--- src/rtl/clk_div_pkg.sv ---
// Shared defaults and per-channel state type for the multi-channel clock divider.
package clk_div_pkg;

    localparam int CNT_W_DEFAULT       = 8;
    localparam int LOCK_CYCLES_DEFAULT = 16;

    typedef enum logic {
        CH_IDLE = 1'b0,
        CH_RUN  = 1'b1
    } ch_state_e;

    // Width of a counter that must reach cycles-1; never narrower than one bit.
    function automatic int lock_cnt_width(input int cycles);
        return (cycles > 1) ? $clog2(cycles) : 1;
    endfunction

endpackage

--- src/rtl/clk_div_ch.sv ---
// One divided-clock channel: 50% duty output with a pulse on the first high cycle.
// The divide value is only sampled at start-up and at each period boundary.
module clk_div_ch
    import clk_div_pkg::*;
#(
    parameter int CNT_W = CNT_W_DEFAULT
) (
    input  logic             clk,
    input  logic             rst_n,
    input  logic             run_ok,
    input  logic             align,
    input  logic             en,
    input  logic [CNT_W-1:0] div,
    output logic             clk_div,
    output logic             clk_en
);

    ch_state_e        state;
    logic [CNT_W-1:0] active;
    logic [CNT_W-1:0] cnt;
    logic             phase;
    logic             start_ok;
    logic             wrap;

    // A zero divide value behaves exactly like a disabled channel.
    assign start_ok = en && (div != '0);
    assign wrap     = (cnt == active - CNT_W'(1));
    assign clk_div  = phase;

    // NOTE: every register here uses <= so all of them see the pre-edge values of
    // cnt/phase/state; a blocking assignment would let later lines see updated state.
    always_ff @(posedge clk or negedge rst_n) begin
        if (!rst_n) begin
            state  <= CH_IDLE;
            active <= '0;
            cnt    <= '0;
            phase  <= 1'b0;
            clk_en <= 1'b0;
        end else if (!run_ok) begin
            state  <= CH_IDLE;
            active <= '0;
            cnt    <= '0;
            phase  <= 1'b0;
            clk_en <= 1'b0;
        end else begin
            clk_en <= 1'b0;
            if (align && state == CH_RUN) begin
                // Phase restart wins over any wrap landing on the same edge.
                cnt   <= '0;
                phase <= 1'b0;
                if (start_ok) begin
                    active <= div;
                end else begin
                    state <= CH_IDLE;
                end
            end else begin
                case (state)
                    CH_IDLE: begin
                        if (start_ok) begin
                            state  <= CH_RUN;
                            active <= div;
                        end
                    end
                    CH_RUN: begin
                        if (wrap) begin
                            cnt   <= '0;
                            phase <= !phase;
                            if (phase) begin
                                // Period boundary: the only place a new divide value lands.
                                if (start_ok) begin
                                    active <= div;
                                end else begin
                                    state <= CH_IDLE;
                                end
                            end else begin
                                clk_en <= 1'b1;
                            end
                        end else begin
                            cnt <= cnt + CNT_W'(1);
                        end
                    end
                    default: state <= CH_IDLE;
                endcase
            end
        end
    end

endmodule

--- src/rtl/clk_div_multi.sv ---
// Multi-channel clock divider with a lock counter standing in for MMCM LOCKED.
// Define CLKDIV_ALIGN_EN to let alignReq_i restart all running channels in phase.
module clk_div_multi
    import clk_div_pkg::*;
#(
    parameter int NUM_CH      = 2,
    parameter int CNT_W       = CNT_W_DEFAULT,
    parameter int LOCK_CYCLES = LOCK_CYCLES_DEFAULT
) (
    input  logic                    sysClk_i,
    input  logic                    RESETn_i,
    input  logic [NUM_CH*CNT_W-1:0] div_i,
    input  logic [NUM_CH-1:0]       chEn_i,
    input  logic                    alignReq_i,
    output logic [NUM_CH-1:0]       clkDiv_o,
    output logic [NUM_CH-1:0]       clkEn_o,
    output logic                    locked_o
);

    localparam int LOCK_W = lock_cnt_width(LOCK_CYCLES);

    logic [LOCK_W-1:0] lock_cnt;
    logic              lock_hit;
    logic              run_ok;
    logic              align;

    assign lock_hit = !locked_o && (lock_cnt == LOCK_W'(LOCK_CYCLES - 1));
    // Channels start on the same edge that raises locked_o.
    assign run_ok   = locked_o || lock_hit;

    always_ff @(posedge sysClk_i or negedge RESETn_i) begin
        if (!RESETn_i) begin
            lock_cnt <= '0;
            locked_o <= 1'b0;
        end else if (!locked_o) begin
            lock_cnt <= lock_cnt + LOCK_W'(1);
            if (lock_hit) begin
                locked_o <= 1'b1;
            end
        end
    end

`ifdef CLKDIV_ALIGN_EN
    assign align = alignReq_i && locked_o;
`else
    logic unused_align_req;
    assign unused_align_req = alignReq_i;
    assign align            = 1'b0;
`endif

    for (genvar n = 0; n < NUM_CH; n++) begin : g_ch
        clk_div_ch #(
            .CNT_W (CNT_W)
        ) u_ch (
            .clk     (sysClk_i),
            .rst_n   (RESETn_i),
            .run_ok  (run_ok),
            .align   (align),
            .en      (chEn_i[n]),
            .div     (div_i[n*CNT_W +: CNT_W]),
            .clk_div (clkDiv_o[n]),
            .clk_en  (clkEn_o[n])
        );
    end

endmodule

--- config.mk ---
export PLATFORM = ihp-sg13g2
export DESIGN_NAME = clk_div_multi
export DESIGN_NICKNAME = d
export VERILOG_FILES = /design/src/rtl/clk_div_pkg.sv /design/src/rtl/clk_div_ch.sv /design/src/rtl/clk_div_multi.sv
export SDC_FILE = /design/constraint.sdc
export NUM_CORES = 1
export LEC_CHECK = 0
export BUFFER_PORTS_ARGS = -buffer_cell sg13g2_buf_4
export CAP_MARGIN = 0
export CORE_MARGIN = 20
export CORE_UTILIZATION = 45
export CTS_BUF_LIST = sg13g2_buf_16
export DETAILED_ROUTE_END_ITERATION = 6
export GPL_ROUTABILITY_DRIVEN = 0
export GPL_TIMING_DRIVEN = 0
export SLEW_MARGIN = 20
export SYNTH_ARGS = -nofsm -noshare
export SYNTH_HDL_FRONTEND = slang
export SYNTH_SLANG_ARGS = --single-unit
--- constraint.sdc ---
create_clock -name sysClk_i -period 1.7 [get_ports sysClk_i]
set_clock_uncertainty 0.15 [all_clocks]
set_input_delay 0.34 -clock sysClk_i [delete_from_list [all_inputs] [get_ports sysClk_i]]
set_output_delay 0.34 -clock sysClk_i [all_outputs]
set_load 0.02 [all_outputs]
==> results of run 1 <==
## metrics by stage
stage | worst slack, ns | instance area (µm²) | util, %
after floorplan | 0.1953 | 4396 | -
after global placement | -0.08292 | 4745 | 51.02
after detailed placement | -0.1317 | 4832 | 51.96
after CTS | 0.004270 | 5303 | 57.03
after global routing | -0.004982 | 5465 | 58.77
final | 0.08575 | 5465 | 58.77
## cell type report
cell class / count / area, µm²
Clock buffer: 9 / 408.2
Timing Repair Buffer: 50 / 591.5
Clock inverter: 5 / 27.22
Multi-Input combinational cell: 211 / 2137
Fill cell: 498 / 3834
Buffer: 10 / 88.91
Inverter: 17 / 92.53
Sequential cell: 43 / 2119
## worst max-delay path by stage
stage                                            start                            endpoint  slack (ns)  cells past startpoint
finish              g_ch[0].u_ch.active[1]$_DFFE_PN0P_     g_ch[0].u_ch.cnt[2]$_DFFE_PN0P_        0.09                     10
global route        g_ch[1].u_ch.active[3]$_DFFE_PN0P_  g_ch[1].u_ch.active[5]$_DFFE_PN0P_      -0.005                     10
CTS                 g_ch[1].u_ch.active[1]$_DFFE_PN0P_  g_ch[1].u_ch.active[6]$_DFFE_PN0P_       0.004                     10
detailed placement  g_ch[1].u_ch.active[1]$_DFFE_PN0P_  g_ch[1].u_ch.active[6]$_DFFE_PN0P_       -0.13                     10
global placement    g_ch[0].u_ch.active[0]$_DFFE_PN0P_     g_ch[0].u_ch.cnt[7]$_DFFE_PN0P_       -0.08                      7
floorplan           g_ch[0].u_ch.active[1]$_DFFE_PN0P_  g_ch[0].u_ch.active[0]$_DFFE_PN0P_        0.20                      7
## synth_stat cells (2+ instances only)
cell	number
a21oi_1	24
dfrbpq_1	43
inv_1	17
buf_2	2
xnor2_1	15
and2_1	6
nor4_2	2
nor4_1	11
and4_1	2
nand2_1	41
a22oi_1	4
nand3_1	14
or3_1	3
nor2b_1	6
nor2_1	17
o21ai_1	26
nor3_1	8
mux2_1	5
nand2b_1	5
buf_1	8
xor2_1	10
nand4_1	3
## kinds of logic after synthesis
kind of cell,count (synthesis),synth area share [%]
simple gates,124,25.34
buf+inv,28,4.169
mux,5,2.064
compound gates,57,12.25
flops,43,47.92
xor+xnor,25,8.255
## power by group
group | switching, µW | internal [µW]
clock | 323 | 777
sequential | 265 | 1850
combinational | 508 | 556
total | 1100 | 3180
## sequential cells by signal, summed over array words and instances (netlist names)
register	count
g_ch.u_ch.active	16
g_ch.u_ch.clk_en	2
lock_cnt	4
g_ch.u_ch.clk_div	2
locked_o	1
g_ch.u_ch.state	2
g_ch.u_ch.cnt	16
## per-layer routing
layer / global-route usage [%] / up-vias / routed length, µm
Metal1: - / 1123 / -
Metal2: 13.66 / 950 / 3902
Metal3: 9.687 / 18 / 3785
Metal4: 0 / 0 / 105
Metal5: 0 / - / 0
## what timing repair did
item	in CTS	in global routing
setup endpoints to repair	27	30
gates resized for setup	4	15
endpoints found under the hold margin	0	0
setup buffers	2	12
pin swaps	1	10
==> impl_metrics.py, run 1 <==
metrics = {
    "status": {
        "status": "complete, no violations",
    },
    "worst_setup_path": {
        "cp.required_ns": 1.59,
        "worstSetupEndpointType": "register",
        "cp-start-kind": "register",
        "worstSetupPathType": "reg -> reg",
        "r2r_setup_slack_ns": 0.09,
        "path_delay_family": "simple AND/OR/NAND/NOR gates",
        "worstPathMaxFanout": 7,
        "critPathArrivalTime_ns": 1.51,
        "timing.rr.start": "g_ch[0].u_ch.active[1]$_DFFE_PN0P_",
        "rr_endpoint": "g_ch[0].u_ch.cnt[2]$_DFFE_PN0P_",
        "worstPathCellList": "or4_1 > or3_1 > mux2_1 > nor4_2 > buf_2 > buf_1 > buf_1 > a21oi_1 > a21oi_1 > nor2_1",
        "cp_slowest_cell": "or4_1",
        "crit_buf_inv": 3,
        "r2r_cells": 10,
        "slowest_delay_ns": 0.23,
    },
    "drt": {
        "via_per_inst": 6.061,
        "wl_per_cell_um": 22.59,
        "postRouteAntennaNets": 0,
        "routed_wl_um": 7793,
        "via_count": 2091,
        "drtPass1Iterations": 4,
        "drc": 0,
        "drtIter0Drc": 105,
    },
    "floorplan": {
        "io_pins": 26,
        "rows": 25,
        "dieArea_mm2": 0.01928,
        "core_mm2": 0.009299,
        "tap_cells": 0,
        "die_h_um": 138.8,
        "initial_utilization_pct": 47.28,
        "die_w_um": 138.8,
    },
    "sta": {
        "finalSetupTns_ns": 0,
        "tightest_slew_ns": 0.2333,
        "min_period_ns": 1.614,
        "slew_headroom_pct": 90.70,
        "max_freq_mhz": 619.5,
        "hold_viol": 0,
        "slew_viol_final": 0,
        "fin_hold_ws_ns": 0.1343,
        "period_share_pct": 94.96,
        "drv_fanout": 0,
        "setup_violations": 0,
    },
    "synth": {
        "synth.avg_cell_area_um2": 15.59,
        "yosysUniqueCellTypes": 32,
        "yosys_warnings": 1,
        "synthCells": 282,
        "synth_top_area_cell": "dfrbpq_1",
        "synth_nets": 303,
        "yosys_most_used_dff": "dfrbpq_1",
        "synth.top_cell.area_share_pct": 47.92,
        "synth.area.top_cells": "dfrbpq_1 48%, nand2_1 6.8%, o21ai_1 5.4%, xnor2_1 5.0%, a21oi_1 5.0%",
        "ys_seq_area_share_pct": 47.92,
        "synth_area_mm2": 0.004396,
        "ys_seq_elements": 43,
    },
    "cts": {
        "cts_tree": "done",
        "clock_tree.buffer_depth": 2,
        "numCtsBuffers": 9,
        "hold_buffers": 0,
        "clockRootBuffer": "buf_16",
        "clock_sinks": 43,
        "clock_latency_ns": 0.16,
        "cts_max_level": 3,
        "clkTransAtPathRegs_ns": 0.02,
    },
    "layout": {
        "area_growth_pct": 24.31,
        "layout.cells.most_common_list": "41 x nand2_1, 36 x dfrbpq_1, 27 x buf_1",
        "fin_cells": 345,
        "antenna_cells": 0,
        "nets": 363,
        "final_common_cell": "nand2_1",
        "drive_gt1_share_pct": 17.39,
    },
    "global_routing": {
        "grt_pass1_vias": 2116,
        "globalRouteTotalUtil_pct": 5.722,
        "grt_pass1_wl_um": 12740,
        "gr-total-overflow": 0,
        "grt_max_degree": 9,
        "grt_antenna_before_repair": 0,
    },
    "power_and_ir_drop": {
        "cellPowerDensity_mw_per_mm2": 782.9,
        "power_uw": 4279,
        "p_leak_uw": 0.2783,
        "ir_drop_mv": 5.833,
    },
    "place": {
        "port_buffers": 24,
        "placed_cells": 318,
        "dp_hpwl_um": 5872,
    },
    "hold_path": {
        "worstHoldStart": "lock_cnt[3]$_DFFE_PN0N_",
        "hp-class": "reg -> reg",
        "holdPathEnd": "lock_cnt[3]$_DFFE_PN0N_",
        "worst_hold_path.num_cells": 1,
    },
    "job": {
        "max-cap-violations": 0,
    },
}
Note: power is estimated with default switching activity, not from simulation.
==> run 2, diff against run 1 <==
CORE_MARGIN = 25   (was 20)
SLEW_MARGIN = default   (was 20)
SYNTH_HIERARCHICAL = 1   (was default)
==> run 2 against run 1 <==
Effect of this change:
- sequential share of layout area fell by 3.0 points
- power fell by 28%
- wire length rose by 18%
- setup slack got worse by 0.029 ns
- count of clock-buffer cells in the layout did not move
- synthesized cell count rose by 9.9%
- critical path depth fell by 3
- clock power barely moved
- non-clock buffer count rose by 9
- synthesized area rose by 8.5%
- worst hold slack got worse by 0.0017 ns
==> impl_metrics.py, run 2 <==
metrics = {
    "sta": {
        "min_period_ns": 1.643,
        "slew_viol_final": 0,
        "setup_violations": 0,
        "drv_fanout": 0,
        "period_share_pct": 96.66,
        "fin_hold_ws_ns": 0.1326,
        "hold_viol": 0,
        "max_freq_mhz": 608.5,
        "tightest_slew_ns": 0.3607,
        "slew_headroom_pct": 85.61,
    },
    "floorplan": {
        "die_w_um": 153.0,
        "core_mm2": 0.01005,
        "dieArea_mm2": 0.02340,
        "die_h_um": 153.0,
        "rows": 26,
        "initial_utilization_pct": 47.47,
        "tap_cells": 0,
        "io_pins": 26,
    },
    "synth": {
        "synth.area.top_cells": "dfrbpq_1 44%, nand2_1 5.8%, nor2_1 4.4%, xnor2_1 4.3%, a21o_1 3.7%",
        "yosys_warnings": 5,
        "synth.avg_cell_area_um2": 15.39,
        "synthCells": 310,
        "synth.cells.most_frequent": "43 x dfrbpq_1, 38 x nand2_1, 29 x nor2_1",
        "synth_area_mm2": 0.004770,
        "synth.top_cell.area_share_pct": 44.16,
        "yosys_most_used_dff": "dfrbpq_1",
        "ys_seq_area_share_pct": 44.16,
        "synth_top_area_cell": "dfrbpq_1",
        "ys_seq_elements": 43,
        "yosysUniqueCellTypes": 30,
        "post-synth-top-count-cell": "dfrbpq_1",
    },
    "worst_setup_path": {
        "crit_buf_inv": 1,
        "critPathArrivalTime_ns": 1.54,
        "rr_endpoint": "g_ch[1].u_ch/active[3]$_DFFE_PN0P_",
        "worstPathCellList": "nor4_2 > and4_1 > a221oi_1 > buf_1 > nor2_1 > a21oi_1 > a21o_1",
        "worstPathMaxFanout": 8,
        "timing.rr.start": "g_ch[1].u_ch/active[1]$_DFFE_PN0P_",
        "worstSetupPathType": "reg -> reg",
        "slowest_delay_ns": 0.30,
        "cp-start-kind": "register",
        "cp_slowest_cell": "nor2_1",
        "path_delay_family": "simple AND/OR/NAND/NOR gates",
        "worstSetupEndpointType": "register",
        "r2r_setup_slack_ns": 0.06,
        "cp.required_ns": 1.59,
        "r2r_cells": 7,
    },
    "layout": {
        "fillers": 548,
        "fin_util_pct": 58.94,
        "largest_registers": "g_ch.u_ch/active x16, g_ch.u_ch/cnt x16, lock_cnt x4",
        "layout.cells.most_common_list": "36 x nand2_1, 35 x dfrbpq_1, 31 x buf_1",
        "nets": 405,
        "area_growth_pct": 24.15,
        "drive_gt1_share_pct": 17.57,
        "antenna_cells": 0,
        "final_common_cell": "nand2_1",
    },
    "cts": {
        "clock_sinks": 43,
        "clkTransAtPathRegs_ns": 0.02,
        "cts_tree": "done",
        "numCtsBuffers": 9,
        "hold_buffers": 0,
        "clockRootBuffer": "buf_16",
        "cts_max_level": 3,
        "clock_tree.buffer_depth": 2,
        "clock_latency_ns": 0.16,
    },
    "global_routing": {
        "globalRouteTotalUtil_pct": 5.514,
        "grt_pass1_wl_um": 14680,
        "grt_pass1_vias": 2373,
        "gr-total-overflow": 0,
        "grt_max_degree": 9,
        "grt_antenna_before_repair": 0,
    },
    "drt": {
        "drtPass1Iterations": 5,
        "wl_per_cell_um": 23.86,
        "via_count": 2362,
        "drtIter0Drc": 138,
        "via_per_inst": 6.103,
        "wl_metal3_um": 4014,
        "postRouteAntennaNets": 0,
        "route.metal4.wl_um": 282,
        "routed_wl_um": 9233,
        "drc": 0,
        "wirelength_metal2_um": 4933,
    },
    "power_and_ir_drop": {
        "cellPowerDensity_mw_per_mm2": 521.9,
        "ir_drop_mv": 7.678,
        "p_leak_uw": 0.2944,
        "power_uw": 3091,
    },
    "hold_path": {
        "hp-class": "reg -> reg",
        "worst_hold_path.num_cells": 1,
        "worstHoldStart": "lock_cnt[2]$_DFFE_PN0N_",
        "holdPathEnd": "lock_cnt[2]$_DFFE_PN0N_",
    },
    "place": {
        "dp_hpwl_um": 6741,
        "port_buffers": 24,
    },
    "status": {
        "status": "complete, no violations",
    },
    "job": {
        "max-cap-violations": 0,
    },
}
==> run 2: changes by cell type after synthesis, sizes merged, moves of 4 or more <==
cell and change:
a21o +13, nor4 -4, nor2b +5, a22oi +4
nor2 +13, a21oi -9, and2 +7, nand3 -7
a221oi +5, and4 +8, nand2 -4, o21ai -9
==> run 2: power breakdown <==
group	internal [µW]	switching [µW]
Sequential	1490	76.2
Combinational	204	214
Clock	777	333
==> run 2: area by class of cell <==
type	instances	area (µm²)	share of cell area [%]
Multi-Input combinational cell	241	2526	42.65
Sequential cell	43	2121	35.81
Timing Repair Buffer	62	651.4	11.00
Clock buffer	9	408.2	6.893
Inverter	16	88.91	1.501
Buffer	7	70.76	1.195
Tie cell	4	29.03	0.4902
Clock inverter	5	27.22	0.4596
==> run 2: how the worst max path moves through the flow <==
stage | startpoint | cells after the start | slack (ns) | to
after floorplan | g_ch[1].u_ch/active[0]$_DFFE_PN0P_ | 6 | 0.1 | g_ch[1].u_ch/active[0]$_DFFE_PN0P_
final | g_ch[1].u_ch/active[1]$_DFFE_PN0P_ | 7 | 0.06 | g_ch[1].u_ch/active[3]$_DFFE_PN0P_
after global routing | g_ch[0].u_ch/active[1]$_DFFE_PN0P_ | 9 | -0.04 | g_ch[0].u_ch/active[1]$_DFFE_PN0P_
after detailed placement | g_ch[1].u_ch/active[0]$_DFFE_PN0P_ | 6 | -0.23 | g_ch[1].u_ch/active[2]$_DFFE_PN0P_
after CTS | g_ch[1].u_ch/active[0]$_DFFE_PN0P_ | 7 | -0.005 | g_ch[1].u_ch/active[3]$_DFFE_PN0P_
after global placement | g_ch[1].u_ch/active[0]$_DFFE_PN0P_ | 6 | -0.22 | g_ch[1].u_ch/active[3]$_DFFE_PN0P_
==> run 2: per-stage QoR <==
| stage | cells | TNS, ns | area, µm² | setup slack [ns] |
|---|---|---|---|---|
| after global placement | 337 | -3.398 | 5140 | -0.2187 |
| after CTS | 369 | -0.005017 | 5724 | -0.005017 |
| after detailed placement | 351 | -2.997 | 5242 | -0.2300 |
| after global routing | 387 | -0.3082 | 5922 | -0.04478 |
| final | 387 | 0 | 5922 | 0.05670 |
| after floorplan | 313 | 0 | 4792 | 0.09599 |
==> run 2: metal layers <==
metal / part of all wire [%] / track usage [%] / vias up
Metal1: - / - / 1263
Metal5: 0.032 / 0 / -
Metal3: 43 / 8.491 / 43
Metal2: 53 / 14.21 / 1054
Metal4: 3.1 / 0 / 2
==> run 2: kinds of logic (layout without fill, tap and decap cells) <==
logic type	after synthesis	after routing	synth area share, %
compound gates	61	61	13.65
xor+xnor	23	23	6.999
buf+inv	25	99	3.309
flops	43	43	44.16
mux	6	6	2.282
other cells	1	4	0.1522
simple gates	151	151	29.44
==> run 2: timing repair <==
item	CTS	global route
hold endpoints to repair	0	0
setup buffers	4	20
pin swaps	3	17
endpoints found under the setup margin	26	32
gates cloned	0	0
gates resized for setup	4	24
